File: src/rtl/mcu_spi_tx.sv
// mcu_spi_tx: SPI-slave transmitter (mode 0, MSB first).
// Drains a first-word-fall-through read FIFO one byte per 8 SCLKs while the
// MCU holds CS low. SCLK and CS are oversampled on SYS_CLK.
module mcu_spi_tx #(
    parameter int          SYNC_STAGES = 2,
    parameter logic [7:0]  IDLE_BYTE   = 8'hFF,
    parameter int          BURST_LEN   = 16,
    parameter int          LEVEL_W     = 10,
    parameter int          CNT_W       = 16
) (
    input  logic               SYS_CLK,
    input  logic               SYS_RSTn,
    input  logic               MCU_SPI_SCLK,
    input  logic               MCU_SPI_CS,
    output logic               MCU_SPI_MISO,
    output logic               MCU_SPI_MISO_OE,
    output logic               MCU_RDY,
    input  logic [7:0]         rd_data,
    input  logic               rd_empty,
    input  logic [LEVEL_W-1:0] rd_level,
    output logic               rd_req,
    output logic [CNT_W-1:0]   frame_bytes,
    output logic               underrun,
    output logic               frame_active
);

    typedef enum logic [1:0] {
        IDLE  = 2'd0,
        LOAD  = 2'd1,
        SHIFT = 2'd2
    } state_t;

    localparam logic [LEVEL_W-1:0] BURST_LVL = LEVEL_W'(BURST_LEN);

    logic [SYNC_STAGES-1:0] sck_sync;
    logic [SYNC_STAGES-1:0] cs_sync;
    logic                   sck_d;
    logic                   cs_d;
    logic                   sck_s;
    logic                   cs_s;
    logic                   sck_rise;
    logic                   sck_fall;
    logic                   cs_rise;
    logic                   cs_fall;

    state_t                 state;
    state_t                 state_next;
    logic                   load_byte;
    logic [7:0]             shreg;
    logic [2:0]             bit_cnt;
    logic                   need_load;

    // Synchronise SCLK/CS and keep one history flop each for edge detection.
    always_ff @(posedge SYS_CLK or negedge SYS_RSTn) begin
        if (!SYS_RSTn) begin
            // NOTE: chains reset to the idle bus levels (SCLK low, CS high) so
            // releasing reset can never look like an edge.
            sck_sync <= '0;
            cs_sync  <= '1;
            sck_d    <= 1'b0;
            cs_d     <= 1'b1;
        end else begin
            // NOTE: non-blocking assignments make every flop sample the
            // pre-edge value, which is what makes the chain a shift register.
            sck_sync <= {sck_sync[SYNC_STAGES-2:0], MCU_SPI_SCLK};
            cs_sync  <= {cs_sync[SYNC_STAGES-2:0], MCU_SPI_CS};
            sck_d    <= sck_sync[SYNC_STAGES-1];
            cs_d     <= cs_sync[SYNC_STAGES-1];
        end
    end

    assign sck_s    = sck_sync[SYNC_STAGES-1];
    assign cs_s     = cs_sync[SYNC_STAGES-1];
    assign sck_rise =  sck_s & ~sck_d;
    assign sck_fall = ~sck_s &  sck_d;
    assign cs_rise  =  cs_s  & ~cs_d;
    assign cs_fall  = ~cs_s  &  cs_d;

    assign frame_active = ~cs_s;

    // State register.
    always_ff @(posedge SYS_CLK or negedge SYS_RSTn) begin
        if (!SYS_RSTn) begin
            state <= IDLE;
        end else begin
            state <= state_next;
        end
    end

    // Next state and byte-load/pop strobe; cs_rise overrides any SCLK edge.
    always_comb begin
        // NOTE: defaults first so every path assigns every output (no latches).
        state_next = state;
        load_byte  = 1'b0;
        case (state)
            IDLE: begin
                if (cs_fall) state_next = LOAD;
            end
            LOAD: begin
                if (cs_rise) begin
                    state_next = IDLE;
                end else begin
                    state_next = SHIFT;
                    load_byte  = 1'b1;
                end
            end
            SHIFT: begin
                if (cs_rise) state_next = IDLE;
                else if (sck_fall && need_load) load_byte = 1'b1;
            end
            default: state_next = IDLE;
        endcase
        rd_req = load_byte & ~rd_empty;
    end

    // Shift register, bit/byte counters, underrun flag and output enable.
    always_ff @(posedge SYS_CLK or negedge SYS_RSTn) begin
        if (!SYS_RSTn) begin
            shreg           <= '1;
            bit_cnt         <= '0;
            need_load       <= 1'b0;
            frame_bytes     <= '0;
            underrun        <= 1'b0;
            MCU_SPI_MISO_OE <= 1'b0;
        end else if (cs_rise) begin
            // A partially shifted byte is dropped; counters hold for readback.
            MCU_SPI_MISO_OE <= 1'b0;
            need_load       <= 1'b0;
        end else if (state == LOAD) begin
            frame_bytes     <= '0;
            bit_cnt         <= '0;
            need_load       <= 1'b0;
            shreg           <= rd_empty ? IDLE_BYTE : rd_data;
            underrun        <= rd_empty;
            MCU_SPI_MISO_OE <= 1'b1;
        end else if (state == SHIFT) begin
            if (sck_rise) begin
                bit_cnt <= bit_cnt + 3'd1;
                if (bit_cnt == 3'd7) begin
                    need_load <= 1'b1;
                    if (frame_bytes != '1) frame_bytes <= frame_bytes + CNT_W'(1);
                end
            end
            if (sck_fall) begin
                if (need_load) begin
                    shreg     <= rd_empty ? IDLE_BYTE : rd_data;
                    underrun  <= underrun | rd_empty;
                    need_load <= 1'b0;
                end else begin
                    shreg <= {shreg[6:0], 1'b0};
                end
            end
        end
    end

    assign MCU_SPI_MISO = (state == SHIFT) ? shreg[7] : 1'b1;

    // Burst-ready flag: registered level compare, independent of frame state.
    always_ff @(posedge SYS_CLK or negedge SYS_RSTn) begin
        if (!SYS_RSTn) begin
            MCU_RDY <= 1'b0;
        end else begin
            MCU_RDY <= (rd_level >= BURST_LVL);
        end
    end

endmodule

File: config.mk
export PLATFORM = asap7
export DESIGN_NAME = mcu_spi_tx
export DESIGN_NICKNAME = d
export VERILOG_FILES = /design/src/rtl/mcu_spi_tx.sv
export SDC_FILE = /design/constraint.sdc
export NUM_CORES = 1
export LEC_CHECK = 0
export BUFFER_PORTS_ARGS = -buffer_cell BUFx2_ASAP7_75t_R
export CAP_MARGIN = 20
export CORE_ASPECT_RATIO = 1.2
export CORE_MARGIN = 2.5
export CORE_UTILIZATION = 60
export CORNER = BC
export DETAILED_ROUTE_END_ITERATION = 10
export PLACE_DENSITY = 0.86
export SYNTH_ARGS = -nofsm -noshare
export SYNTH_HDL_FRONTEND = slang
export SYNTH_SLANG_ARGS = --single-unit
File: constraint.sdc
# times in ps, capacitances in fF
create_clock -name SYS_CLK -period 590 [get_ports SYS_CLK]
set_input_delay 118 -clock SYS_CLK [delete_from_list [all_inputs] [get_ports SYS_CLK]]
set_output_delay 118 -clock SYS_CLK [all_outputs]
set_load 1 [all_outputs]
==> out/metrics.yaml, run 1 <==
status:
  outcome: "finished clean"
synthesis:
  ys_seq_area_share_pct: 46.75
  synth_top_area_share_pct: 46.75
  synth_cell_types: 30
  synthXorXnorAreaFrac_pct: 0.5071
  synth_area_leaders: "DFFASRHQNx1, INVx1, OR3x1"
  synthSimpleGateAreaFrac_pct: 23.70
  syn_area_um2: 31.62
  syn_inst: 224
  ys_seq_elements: 39
  ys_warn_count: 1
  synthAdderAreaFrac_pct: 0
  synth_comb_area_leader: "simple AND/OR/NAND/NOR gates"
  synth.avg_cell_area_um2: 0.1412
  yosysTopAreaCell: "DFFASRHQNx1"
  synth-compound-area-share_pct: 20.61
setup_path:
  cp_max_fo: 18
  end_kind: "output pin"
  cp.arrival_ps: 239
  worstSetupPathType: "reg2out"
  start_kind: "register"
  required_ps: 472
clock_network:
  cts_resized: 0
  cts_tree: "built"
  root_buffer: "BUFx2"
  clock_sinks: 39
  htreeDepth: 2
  path_clk_slew_ps: 24
  cts_buffers: 5
  postCtsSetupBuffers: 0
  cts_buffer_depth: 2
  worstSkewPairLatency_ps: 38
  hold_buffers: 0
min_path:
  hold_class: "reg2reg"
floorplan:
  start_util_pct: 63.50
  coreArea_um2: 49.81
  dieArea_um2: 150.6
  io_pins: 45
  die_x_um: 11.63
  die_y_um: 12.95
  rows: 28
finish:
  utilization_pct: 75.94
  fill_cells: 264
  n_antenna_cell: 0
  finalNetCount: 324
  finalInstanceArea_um2: 37.82
  drive_above_1_share_pct: 29.14
  syn_to_final_growth_pct: 19.59
detailed_routing:
  routed-via-count: 2273
  drt_iter0_markers: 57
  dr.pass1.iters: 3
  wirelength_um: 615
  drtAntennaViolNets: 0
  viasPerCell: 6.349
  drc: 0
  wl_per_cell_um: 1.718
timing:
  slew_violations: 0
  period_minus_slack_ps: 357.4
  skew_ps: 3.255
  rsz0062_at_grt: "no"
  worst_pin_slew_ps: 136.7
  fin_setup_tns_ps: 0
  finalCritPeriodShare_pct: 60.58
  setup_viol: 0
  hold_viol: 0
  relSlewSlack_pct: 57.27
  fmax_mhz: 2798
placement:
  place.gp.congestion: 0.5234
  placed_cell_area_um2: 37.08
  place_hpwl_um: 482.3
  port_buffers: 40
power_and_ir_drop:
  p_per_area_nw_per_um2: 5551
  ir_drop_mv: 1.401
  leakage_nw: 17.31
global_route:
  grt_pass1_vias: 2148
  grt_start_max_net_pins: 40
  grt_pass1_wl_mm: 1.026
  grt_overflow: 0
  grt_use_total_pct: 5.119
flow_run:
  max_cap_viol_count: 0
[cells in the final DEF, fill, tap and decap left out]
cell type    instances
AOI211x1             2
TIEHIx1             39
BUFx2               47
OR5x1                2
INVx2                2
NAND2x1              9
NOR3x2               1
AOI21x1              4
DFFASRHQNx1         39
OAI22x1              6
OAI21x1              6
AO21x1              13
OR2x2                2
AO31x2               2
NOR2x1              11
OA211x2             11
AND2x2               6
AO32x1               1
NAND2x2              3
AND4x1               7
AND3x1               8
OR3x2                1
OR3x1               17
BUFx12               1
INVx1               40
OR4x1                9
NOR3x1               1
XNOR2x2              1
OA21x2              11
[where the power goes]
part	total [W]	switching [W]	internal (W)
registers	0.0000955	0.0000107	0.0000848
clock network	0.0000581	0.0000309	0.0000272
logic	0.0000564	0.0000274	0.0000290
total	0.000210	0.0000689	0.000141
[critical path, cell delays in order, from the launching register on]
cell and delay [ps]:
DFFASRHQNx1 56, INVx2 18, OR4x1 33, AOI21x1 50
AND3x1 25, BUFx2 15
[layer usage]
metal | GRT usage, % | vias to the layer above | wire (um)
M1 | - | 879 | -
M4 | 2.874 | 22 | 85
M7 | 0 | - | 0
M3 | 10.55 | 162 | 306
M6 | 0 | 0 | 0
M5 | 1.495 | 0 | 23
M2 | 10.01 | 1210 | 198
[cell type report]
| type | count | area [um^2] | share of cell area (%) |
|---|---|---|---|
| clock buffer | 8 | 0.7436 | 1.966 |
| multi-input combinational | 134 | 14.17 | 37.47 |
| inverter | 42 | 1.866 | 4.934 |
| tap | 56 | 1.633 | 4.318 |
| timing repair buffer | 40 | 2.916 | 7.710 |
| tie | 39 | 1.706 | 4.510 |
| sequential | 39 | 14.78 | 39.09 |
[kinds of logic (layout without fill, tap and decap cells)]
logic type,after synthesis,count (layout)
AND/OR/NAND/NOR,77,77
AO/OA/AOI/OAI,56,56
buffers and inverters,50,90
flip-flops,39,39
other,1,39
XOR/XNOR,1,1
[registers in the layout (all words and copies together), names as in the netlist, 2 cells and up]
register / count
frame_bytes: 16
sck_sync: 2
state: 2
bit_cnt: 3
shreg: 8
cs_sync: 2
[cells in the mapped netlist]
library cell / number
INVx1: 40
DFFASRHQNx1: 39
OR3x1: 17
AO21x1: 13
NOR2x1: 11
OA211x2: 11
OA21x2: 11
NAND2x1: 9
OR4x1: 9
AND3x1: 8
AND4x1: 7
AND2x2: 6
OAI21x1: 6
OAI22x1: 6
AOI21x1: 4
BUFx2: 4
NAND2x2: 3
AO31x2: 2
AOI211x1: 2
BUFx3: 2
BUFx6f: 2
INVx2: 2
OR2x2: 2
OR5x1: 2
AO32x1: 1
NOR3x1: 1
NOR3x2: 1
OR3x2: 1
TIEHIx1: 1
XNOR2x2: 1
[final timing paths]
check                      cells past startpoint                        from  slack (ps)                          to
max                                            5        state[0]$_DFFE_PN0P_         233                      rd_req
min                                            1       sck_sync[0]$_DFF_PN0_          32       sck_sync[1]$_DFF_PN0_
max reg2reg                                    5  frame_bytes[1]$_DFFE_PN0P_         365  frame_bytes[6]$_DFFE_PN0P_
min reg2reg                                    1       sck_sync[0]$_DFF_PN0_          32       sck_sync[1]$_DFF_PN0_
max in group asynchronous                      1                    SYS_RSTn         430        shreg[2]$_DFFE_PN1P_
min in group asynchronous                      1                    SYS_RSTn         100  frame_bytes[3]$_DFFE_PN0P_
[metrics by stage]
| step | instances | hold WS (ps) | setup slack (ps) | total power, W |
|---|---|---|---|---|
| after floorplan | 262 | 30.83 | 293.7 | 0.0001440 |
| after global placement | 350 | 31.03 | 280.8 | 0.0001530 |
| after detailed placement | 350 | 31.62 | 279.1 | 0.0001537 |
| after CTS | 358 | 31.88 | 233.8 | 0.0002107 |
| after global routing | 358 | 33.61 | 224.1 | 0.0002169 |
| final | 358 | 31.90 | 232.6 | 0.0002099 |
Note: power is estimated with default switching activity, not from simulation.
==> inputs of run 2 (changes only) <==
--- a/config.mk
+++ b/config.mk
@@ -9,10 +9,10 @@
 export CAP_MARGIN = 20
 export CORE_ASPECT_RATIO = 1.2
 export CORE_MARGIN = 2.5
-export CORE_UTILIZATION = 60
+export CORE_UTILIZATION = 51
 export CORNER = BC
 export DETAILED_ROUTE_END_ITERATION = 10
-export PLACE_DENSITY = 0.86
+export PLACE_DENSITY = 0.78
 export SYNTH_ARGS = -nofsm -noshare
 export SYNTH_HDL_FRONTEND = slang
 export SYNTH_SLANG_ARGS = --single-unit
==> constraint.sdc (replaced) <==
# times in ps, capacitances in fF
create_clock -name SYS_CLK -period 318 [get_ports SYS_CLK]
set_input_delay 63.6 -clock SYS_CLK [delete_from_list [all_inputs] [get_ports SYS_CLK]]
set_output_delay 63.6 -clock SYS_CLK [all_outputs]
set_load 1 [all_outputs]
==> out/metrics.yaml, run 2 (synthesized netlist as in run 1, its figures left out) <==
timing:
  period_minus_slack_ps: 270.8
  hold_viol: 0  # unchanged
  fin_setup_tns_ps: 0  # unchanged
  finalWorstSetupSlack_ps: 47.17  # was 232.6 ps
  fmax_mhz: 3692
  skew_ps: 3.668  # was 3.255 ps
  worst_pin_slew_ps: 148.5  # was 136.7 ps
  rsz0062_at_grt: "no"  # unchanged
  slew_violations: 0  # unchanged
  relSlewSlack_pct: 53.59  # was 57.27%
  finalCritPeriodShare_pct: 85.17
  setup_viol: 0  # unchanged
global_route:
  grt_pass1_vias: 2188  # was 2148
  grt_pass1_wl_mm: 1.058  # was 1.026 mm
  grt_use_total_pct: 4.860  # was 5.119%
  grt_overflow: 0  # unchanged
  grt_start_max_net_pins: 40  # unchanged
finish:
  final_common_cell: "BUFx2"  # unchanged
  multi_input_comb_area_um2: 14.17  # unchanged
  syn_to_final_growth_pct: 20.15  # was 19.59%
  largest_register: "frame_bytes"  # unchanged
  largest_reg_flops: 16  # unchanged
  reg_top3: "frame_bytes (16), shreg (8), bit_cnt (3)"  # unchanged
  layout_common_cells: "BUFx2, INVx1, DFFASRHQNx1, TIEHIx1, OR3x1"  # unchanged
  n_antenna_cell: 0  # unchanged
  utilization_pct: 63.69  # was 75.94%
  finalNetCount: 325  # was 324
  fill_cells: 317  # was 264
  seq_area_um2: 14.78  # unchanged
  drive_above_1_share_pct: 29.37  # was 29.14%
  stdcell_count: 365  # was 358
setup_path:
  end_kind: "output pin"  # unchanged
  worstSetupPathType: "reg2out"  # unchanged
  start_kind: "register"  # unchanged
  required_ps: 254  # was 472 ps
  cp_max_fo: 10  # was 18
  reg2reg_slack_ps: 88  # was 365 ps
  cp.arrival_ps: 207  # was 239 ps
detailed_routing:
  viasPerCell: 6.258  # was 6.349
  wirelength_um: 657  # was 615 um
  wl_per_cell_um: 1.800  # was 1.718 um
  drc: 0  # unchanged
  drt_iter0_markers: 62  # was 57
  routed-via-count: 2284  # was 2273
  dr.pass1.iters: 4  # was 3
  drtAntennaViolNets: 0  # unchanged
placement:
  port_buffers: 40  # unchanged
  place.gp.congestion: 0.5471  # was 0.5234
  place_hpwl_um: 503.2  # was 482.3 um
  pre_cts_slack_ps: 95.01  # was 279.1 ps
  dp_cells: 357  # was 350
clock_network:
  htreeDepth: 2  # unchanged
  cts_buffers: 5  # unchanged
  root_buffer: "BUFx2"  # unchanged
  path_clk_slew_ps: 30  # was 24 ps
  hold_buffers: 0  # unchanged
  cts_resized: 0  # unchanged
  cts_tree: "built"  # unchanged
  postCtsSetupBuffers: 0  # unchanged
  cts_buffer_depth: 2  # unchanged
  worstSkewPairLatency_ps: 40  # was 38 ps
  clock_sinks: 39  # unchanged
min_path:
  hold_class: "in2reg"  # was reg2reg
power_and_ir_drop:
  clock_power_share_pct: 26.3  # was 27.7%
  p_sw_w: 0.0001429  # was 0.00006894 W
  comb_power_share_pct: 27.6  # was 26.9%
  swShare_pct: 37.19  # was 32.84%
  power.total_w: 0.0003842  # was 0.0002099 W
  leakage_nw: 17.31  # about the same
  p_per_area_nw_per_um2: 10110  # was 5551 nW/um^2
  p_int_w: 0.0002413  # was 0.0001410 W
  ir_drop_mv: 2.548  # was 1.401 mV
  seqPwrFrac_pct: 46.2  # was 45.5%
floorplan:
  coreArea_um2: 59.66  # was 49.81 um^2
  io_pins: 45  # unchanged
  die_y_um: 13.63  # was 12.95 um
  die_x_um: 12.19  # was 11.63 um
  start_util_pct: 53.01  # was 63.50%
  rows: 31  # was 28
  dieArea_um2: 166.1  # was 150.6 um^2
flow_run:
  max_cap_viol_count: 0  # unchanged
status:
  outcome: "finished clean"  # unchanged
[run 2: cell count changes in the layout (fill, tap and decap cells not counted)]
cell    change
BUFx2       -2
BUFx12      -1
INVx4       +1
BUFx3       +1
INVx5       +2
[run 2: per-layer routing]
metal / global-route usage, % / wire length (um) / up-vias
M6: 0 / 0 / 0
M1: - / - / 881
M4: 2.697 / 79 / 22
M2: 9.272 / 219 / 1242
M5: 1.385 / 26 / 0
M3: 10.24 / 331 / 139
M7: 0 / 0 / -
[run 2: area by class of cell]
type	count	area share, %
flip-flops and latches	39	38.91
repair buffers	41	7.905
multi-input cells	134	37.30
tie cells	39	4.490
clock inverters	3	0.7675
clock buffers	5	0.9593
inverters	42	4.912
well taps	62	4.758
[run 2: per-stage QoR]
stage | hold slack [ps] | cell area (um^2)
finish | 18.85 | 38.00
global placement | 30.98 | 37.34
detailed placement | 31.96 | 37.34
floorplan | 30.83 | 33.29
CTS | 17.54 | 38.00
global route | 15.56 | 38.00
[run 2: worst max-delay path: stages (launching register included)]
cell and delay (ps):
DFFASRHQNx1 58, INVx2 20, NAND2x2 16, NAND2x1 32
AND3x1 24, BUFx2 14
[run 2: final timing paths]
path                                             from                    endpoint  depth (start not counted)
max in group asynchronous                    SYS_RSTn        shreg[2]$_DFFE_PN1P_                          1
hold reg to reg                  cs_sync[0]$_DFF_PN1_        cs_sync[1]$_DFF_PN1_                          1
setup / recovery                 state[0]$_DFFE_PN0P_                      rd_req                          5
setup reg to reg           frame_bytes[1]$_DFFE_PN0P_  frame_bytes[6]$_DFFE_PN0P_                          5
hold / removal                             MCU_SPI_CS        cs_sync[0]$_DFF_PN1_                          1
min in group asynchronous                    SYS_RSTn  frame_bytes[2]$_DFFE_PN0P_                          1
[run 2: power by group through the flow]
stage / Clock [W] / Combinational (W) / Sequential, W
4_1_cts: 0.000102 / 0.000106 / 0.000177
3_5_place_dp: 0 / 0.000106 / 0.000181
3_3_place_gp: 0 / 0.000104 / 0.000181
5_1_grt: 0.000108 / 0.000111 / 0.000179
2_1_floorplan: 0 / 0.0000908 / 0.000176
6_report: 0.000101 / 0.000106 / 0.000177
==> inputs of run 3 (changes only) <==
==> constraint.sdc (replaced) <==
# times in ps, capacitances in fF
create_clock -name SYS_CLK -period 318 [get_ports SYS_CLK]
set_input_delay 15.9 -clock SYS_CLK [delete_from_list [all_inputs] [get_ports SYS_CLK]]
set_output_delay 15.9 -clock SYS_CLK [all_outputs]
set_load 1 [all_outputs]
==> out/metrics.yaml, run 3 (synthesized netlist as in run 1, its figures left out) <==
status:
  outcome: "finished clean"  # unchanged
timing:
  setup_viol: 0  # unchanged
  skew_ps: 3.193  # was 3.668 ps
  relSlewSlack_pct: 53.25  # was 53.59%
  hold_viol: 0  # unchanged
  fin_setup_tns_ps: 0  # unchanged
  slew_violations: 0  # unchanged
  fmax_mhz: 3916  # was 3692 MHz
  worst_pin_slew_ps: 149.6  # was 148.5 ps
  rsz0062_at_grt: "no"  # unchanged
  period_minus_slack_ps: 255.4  # was 270.8 ps
  finalWorstSetupSlack_ps: 62.61  # was 47.17 ps
  finalCritPeriodShare_pct: 80.31  # was 85.17%
setup_path:
  reg2reg_depth: 5  # unchanged
  critical_path_cell_count: 5  # unchanged
  start_kind: "register"  # unchanged
  reg2reg_slack_ps: 91  # was 88 ps
  end_kind: "output pin"  # unchanged
  required_ps: 302  # was 254 ps
  cp_top_family: "simple AND/OR/NAND/NOR gates"  # unchanged
  critPathMaxStageDelay_ps: 57  # was 58 ps
  cp_max_fo: 18  # was 10
  slowest_stage: "DFFASRHQNx1"  # unchanged
  crit_buf_inv: 2  # unchanged
  crit_chain: "INVx2, OR4x1, AOI21x1, AND3x1, BUFx2"  # was INVx2, NAND2x2, NAND2x1, AND3x1, BUFx2
  worstSetupEndpoint: "rd_req"  # unchanged
  worstSetupPathType: "reg2out"  # unchanged
  cp.arrival_ps: 239  # was 207 ps
  r2r-end: "frame_bytes[6]$_DFFE_PN0P_"  # unchanged
  critPathLaunch: "state[0]$_DFFE_PN0P_"  # unchanged
  r2r_start: "frame_bytes[1]$_DFFE_PN0P_"  # unchanged
detailed_routing:
  drc: 0  # unchanged
  wl_per_cell_um: 1.707  # was 1.800 um
  routed-wl-m4_um: 82  # was 79 um
  wl_m2_um: 214  # was 219 um
  wirelength_um: 640  # was 657 um
  routed-wl-m3_um: 314  # was 331 um
  dr.pass1.iters: 3  # was 4
  routed-via-count: 2349  # was 2284
  drt_iter0_markers: 44  # was 62
  drtAntennaViolNets: 0  # unchanged
  viasPerCell: 6.264  # was 6.258
finish:
  reg_top3: "frame_bytes (16), shreg (8), bit_cnt (3)"  # unchanged
  multi_input_comb_area_um2: 14.17  # unchanged
  stdcell_count: 375  # was 365
  largest_register: "frame_bytes"  # unchanged
  fill_cells: 353  # was 317
  final_common_cell: "BUFx2"  # unchanged
  largest_reg_flops: 16  # unchanged
  drive_above_1_share_pct: 31.63  # was 29.37%
  seq_area_um2: 14.78  # unchanged
  n_antenna_cell: 0  # unchanged
  syn_to_final_growth_pct: 23.70  # was 20.15%
  layout_common_cells: "BUFx2, INVx1, DFFASRHQNx1, TIEHIx1, OR3x1"  # unchanged
  finalNetCount: 335  # was 325
global_route:
  grt_overflow: 0  # unchanged
  grt_use_total_pct: 4.760  # was 4.860%
  grt_pass1_vias: 2193  # was 2188
  grt_pass1_wl_mm: 1.040  # was 1.058 mm
  grt_start_max_net_pins: 40  # unchanged
power_and_ir_drop:
  leakage_nw: 18.22  # was 17.31 nW
  ir_drop_mv: 2.920  # was 2.548 mV
  p_per_area_nw_per_um2: 11030  # was 10110 nW/um^2
clock_network:
  clock_sinks: 39  # unchanged
  root_buffer: "BUFx2"  # unchanged
  worstSkewPairLatency_ps: 39  # was 40 ps
  path_clk_slew_ps: 27  # was 30 ps
  postCtsSetupBuffers: 0  # unchanged
  cts_tree: "built"  # unchanged
  htreeDepth: 2  # unchanged
  cts_buffer_depth: 2  # unchanged
  cts_resized: 0  # unchanged
  cts_buffers: 5  # unchanged
placement:
  dp_cells: 356  # was 357
  port_buffers: 40  # unchanged
  place.gp.congestion: 0.5496  # was 0.5471
  pre_cts_slack_ps: 95.59  # was 95.01 ps
  place_hpwl_um: 478.4  # was 503.2 um
floorplan:
  die_x_um: 12.19  # unchanged
  start_util_pct: 53.01  # unchanged
  dieArea_um2: 166.1  # unchanged
  io_pins: 45  # unchanged
  die_y_um: 13.63  # unchanged
  coreArea_um2: 59.66  # unchanged
  rows: 31  # unchanged
flow_run:
  max_cap_viol_count: 0  # unchanged
min_path:
  hold_class: "in2reg"  # unchanged
[run 3: cell types whose count changed in the layout (fill, tap and decap cells not counted)]
cell	previous run	this run
BUFx12	0	3
INVx5	2	0
BUFx3	1	0
INVx4	1	0
BUFx2	45	56
[run 3: worst min-delay path by stage]
stage               slack, ps        start                   end  depth (start not counted)
finish                      3  rd_level[9]     MCU_RDY$_DFF_PN0_                          3
global route                1  rd_level[9]     MCU_RDY$_DFF_PN0_                          3
CTS                      0.07   rd_data[0]  shreg[0]$_DFFE_PN1P_                          3
detailed placement         17   MCU_SPI_CS  cs_sync[0]$_DFF_PN1_                          1
global placement           17   MCU_SPI_CS  cs_sync[0]$_DFF_PN1_                          1
floorplan                 -10     SYS_RSTn        cs_d$_DFF_PN1_                          0
[run 3: power by group]
group,switching (W),internal [W],leakage [nW]
Sequential,0.0000201,0.000157,4.14
Clock,0.0000619,0.0000850,0.902
Combinational,0.0000511,0.0000559,13.2
[run 3: final cells by class]
type / instances / area share, %
tie cells: 39 / 4.361
well taps: 62 / 4.622
repair buffers: 51 / 9.504
clock buffers: 8 / 2.721
flip-flops and latches: 39 / 37.79
inverters: 42 / 4.771
multi-input cells: 134 / 36.23
[run 3: metrics by stage]
stage / utilization, % / hold slack [ps] / total power (W) / area (um^2)
2_1_floorplan: - / -9.892 / 0.0002672 / 33.29
3_3_place_gp: 62.44 / 17.02 / 0.0002843 / 37.25
3_5_place_dp: 62.44 / 17.24 / 0.0002854 / 37.25
4_1_cts: 65.44 / 0.06661 / 0.0004327 / 39.05
5_1_grt: 65.57 / 1.418 / 0.0004442 / 39.12
6_report: 65.57 / 3.372 / 0.0004314 / 39.12
[run 3: metal layers]
metal	vias up	global-route usage, %	part of all wire [%]
M1	901	-	-
M2	1281	8.852	33
M3	144	9.985	49
M4	23	2.768	13
M5	0	1.558	4.5
M6	0	0	0
M7	-	0	0
[run 3: worst min-delay path: stages]
cell and delay [ps]:
BUFx2 10, OR3x1 18, BUFx2 13
[run 3: timing repair]
item / in CTS / in global routing
endpoints found under the hold margin: 5 / 1
hold buffers: 10 / 1
endpoints found under the setup margin: 0 / 0
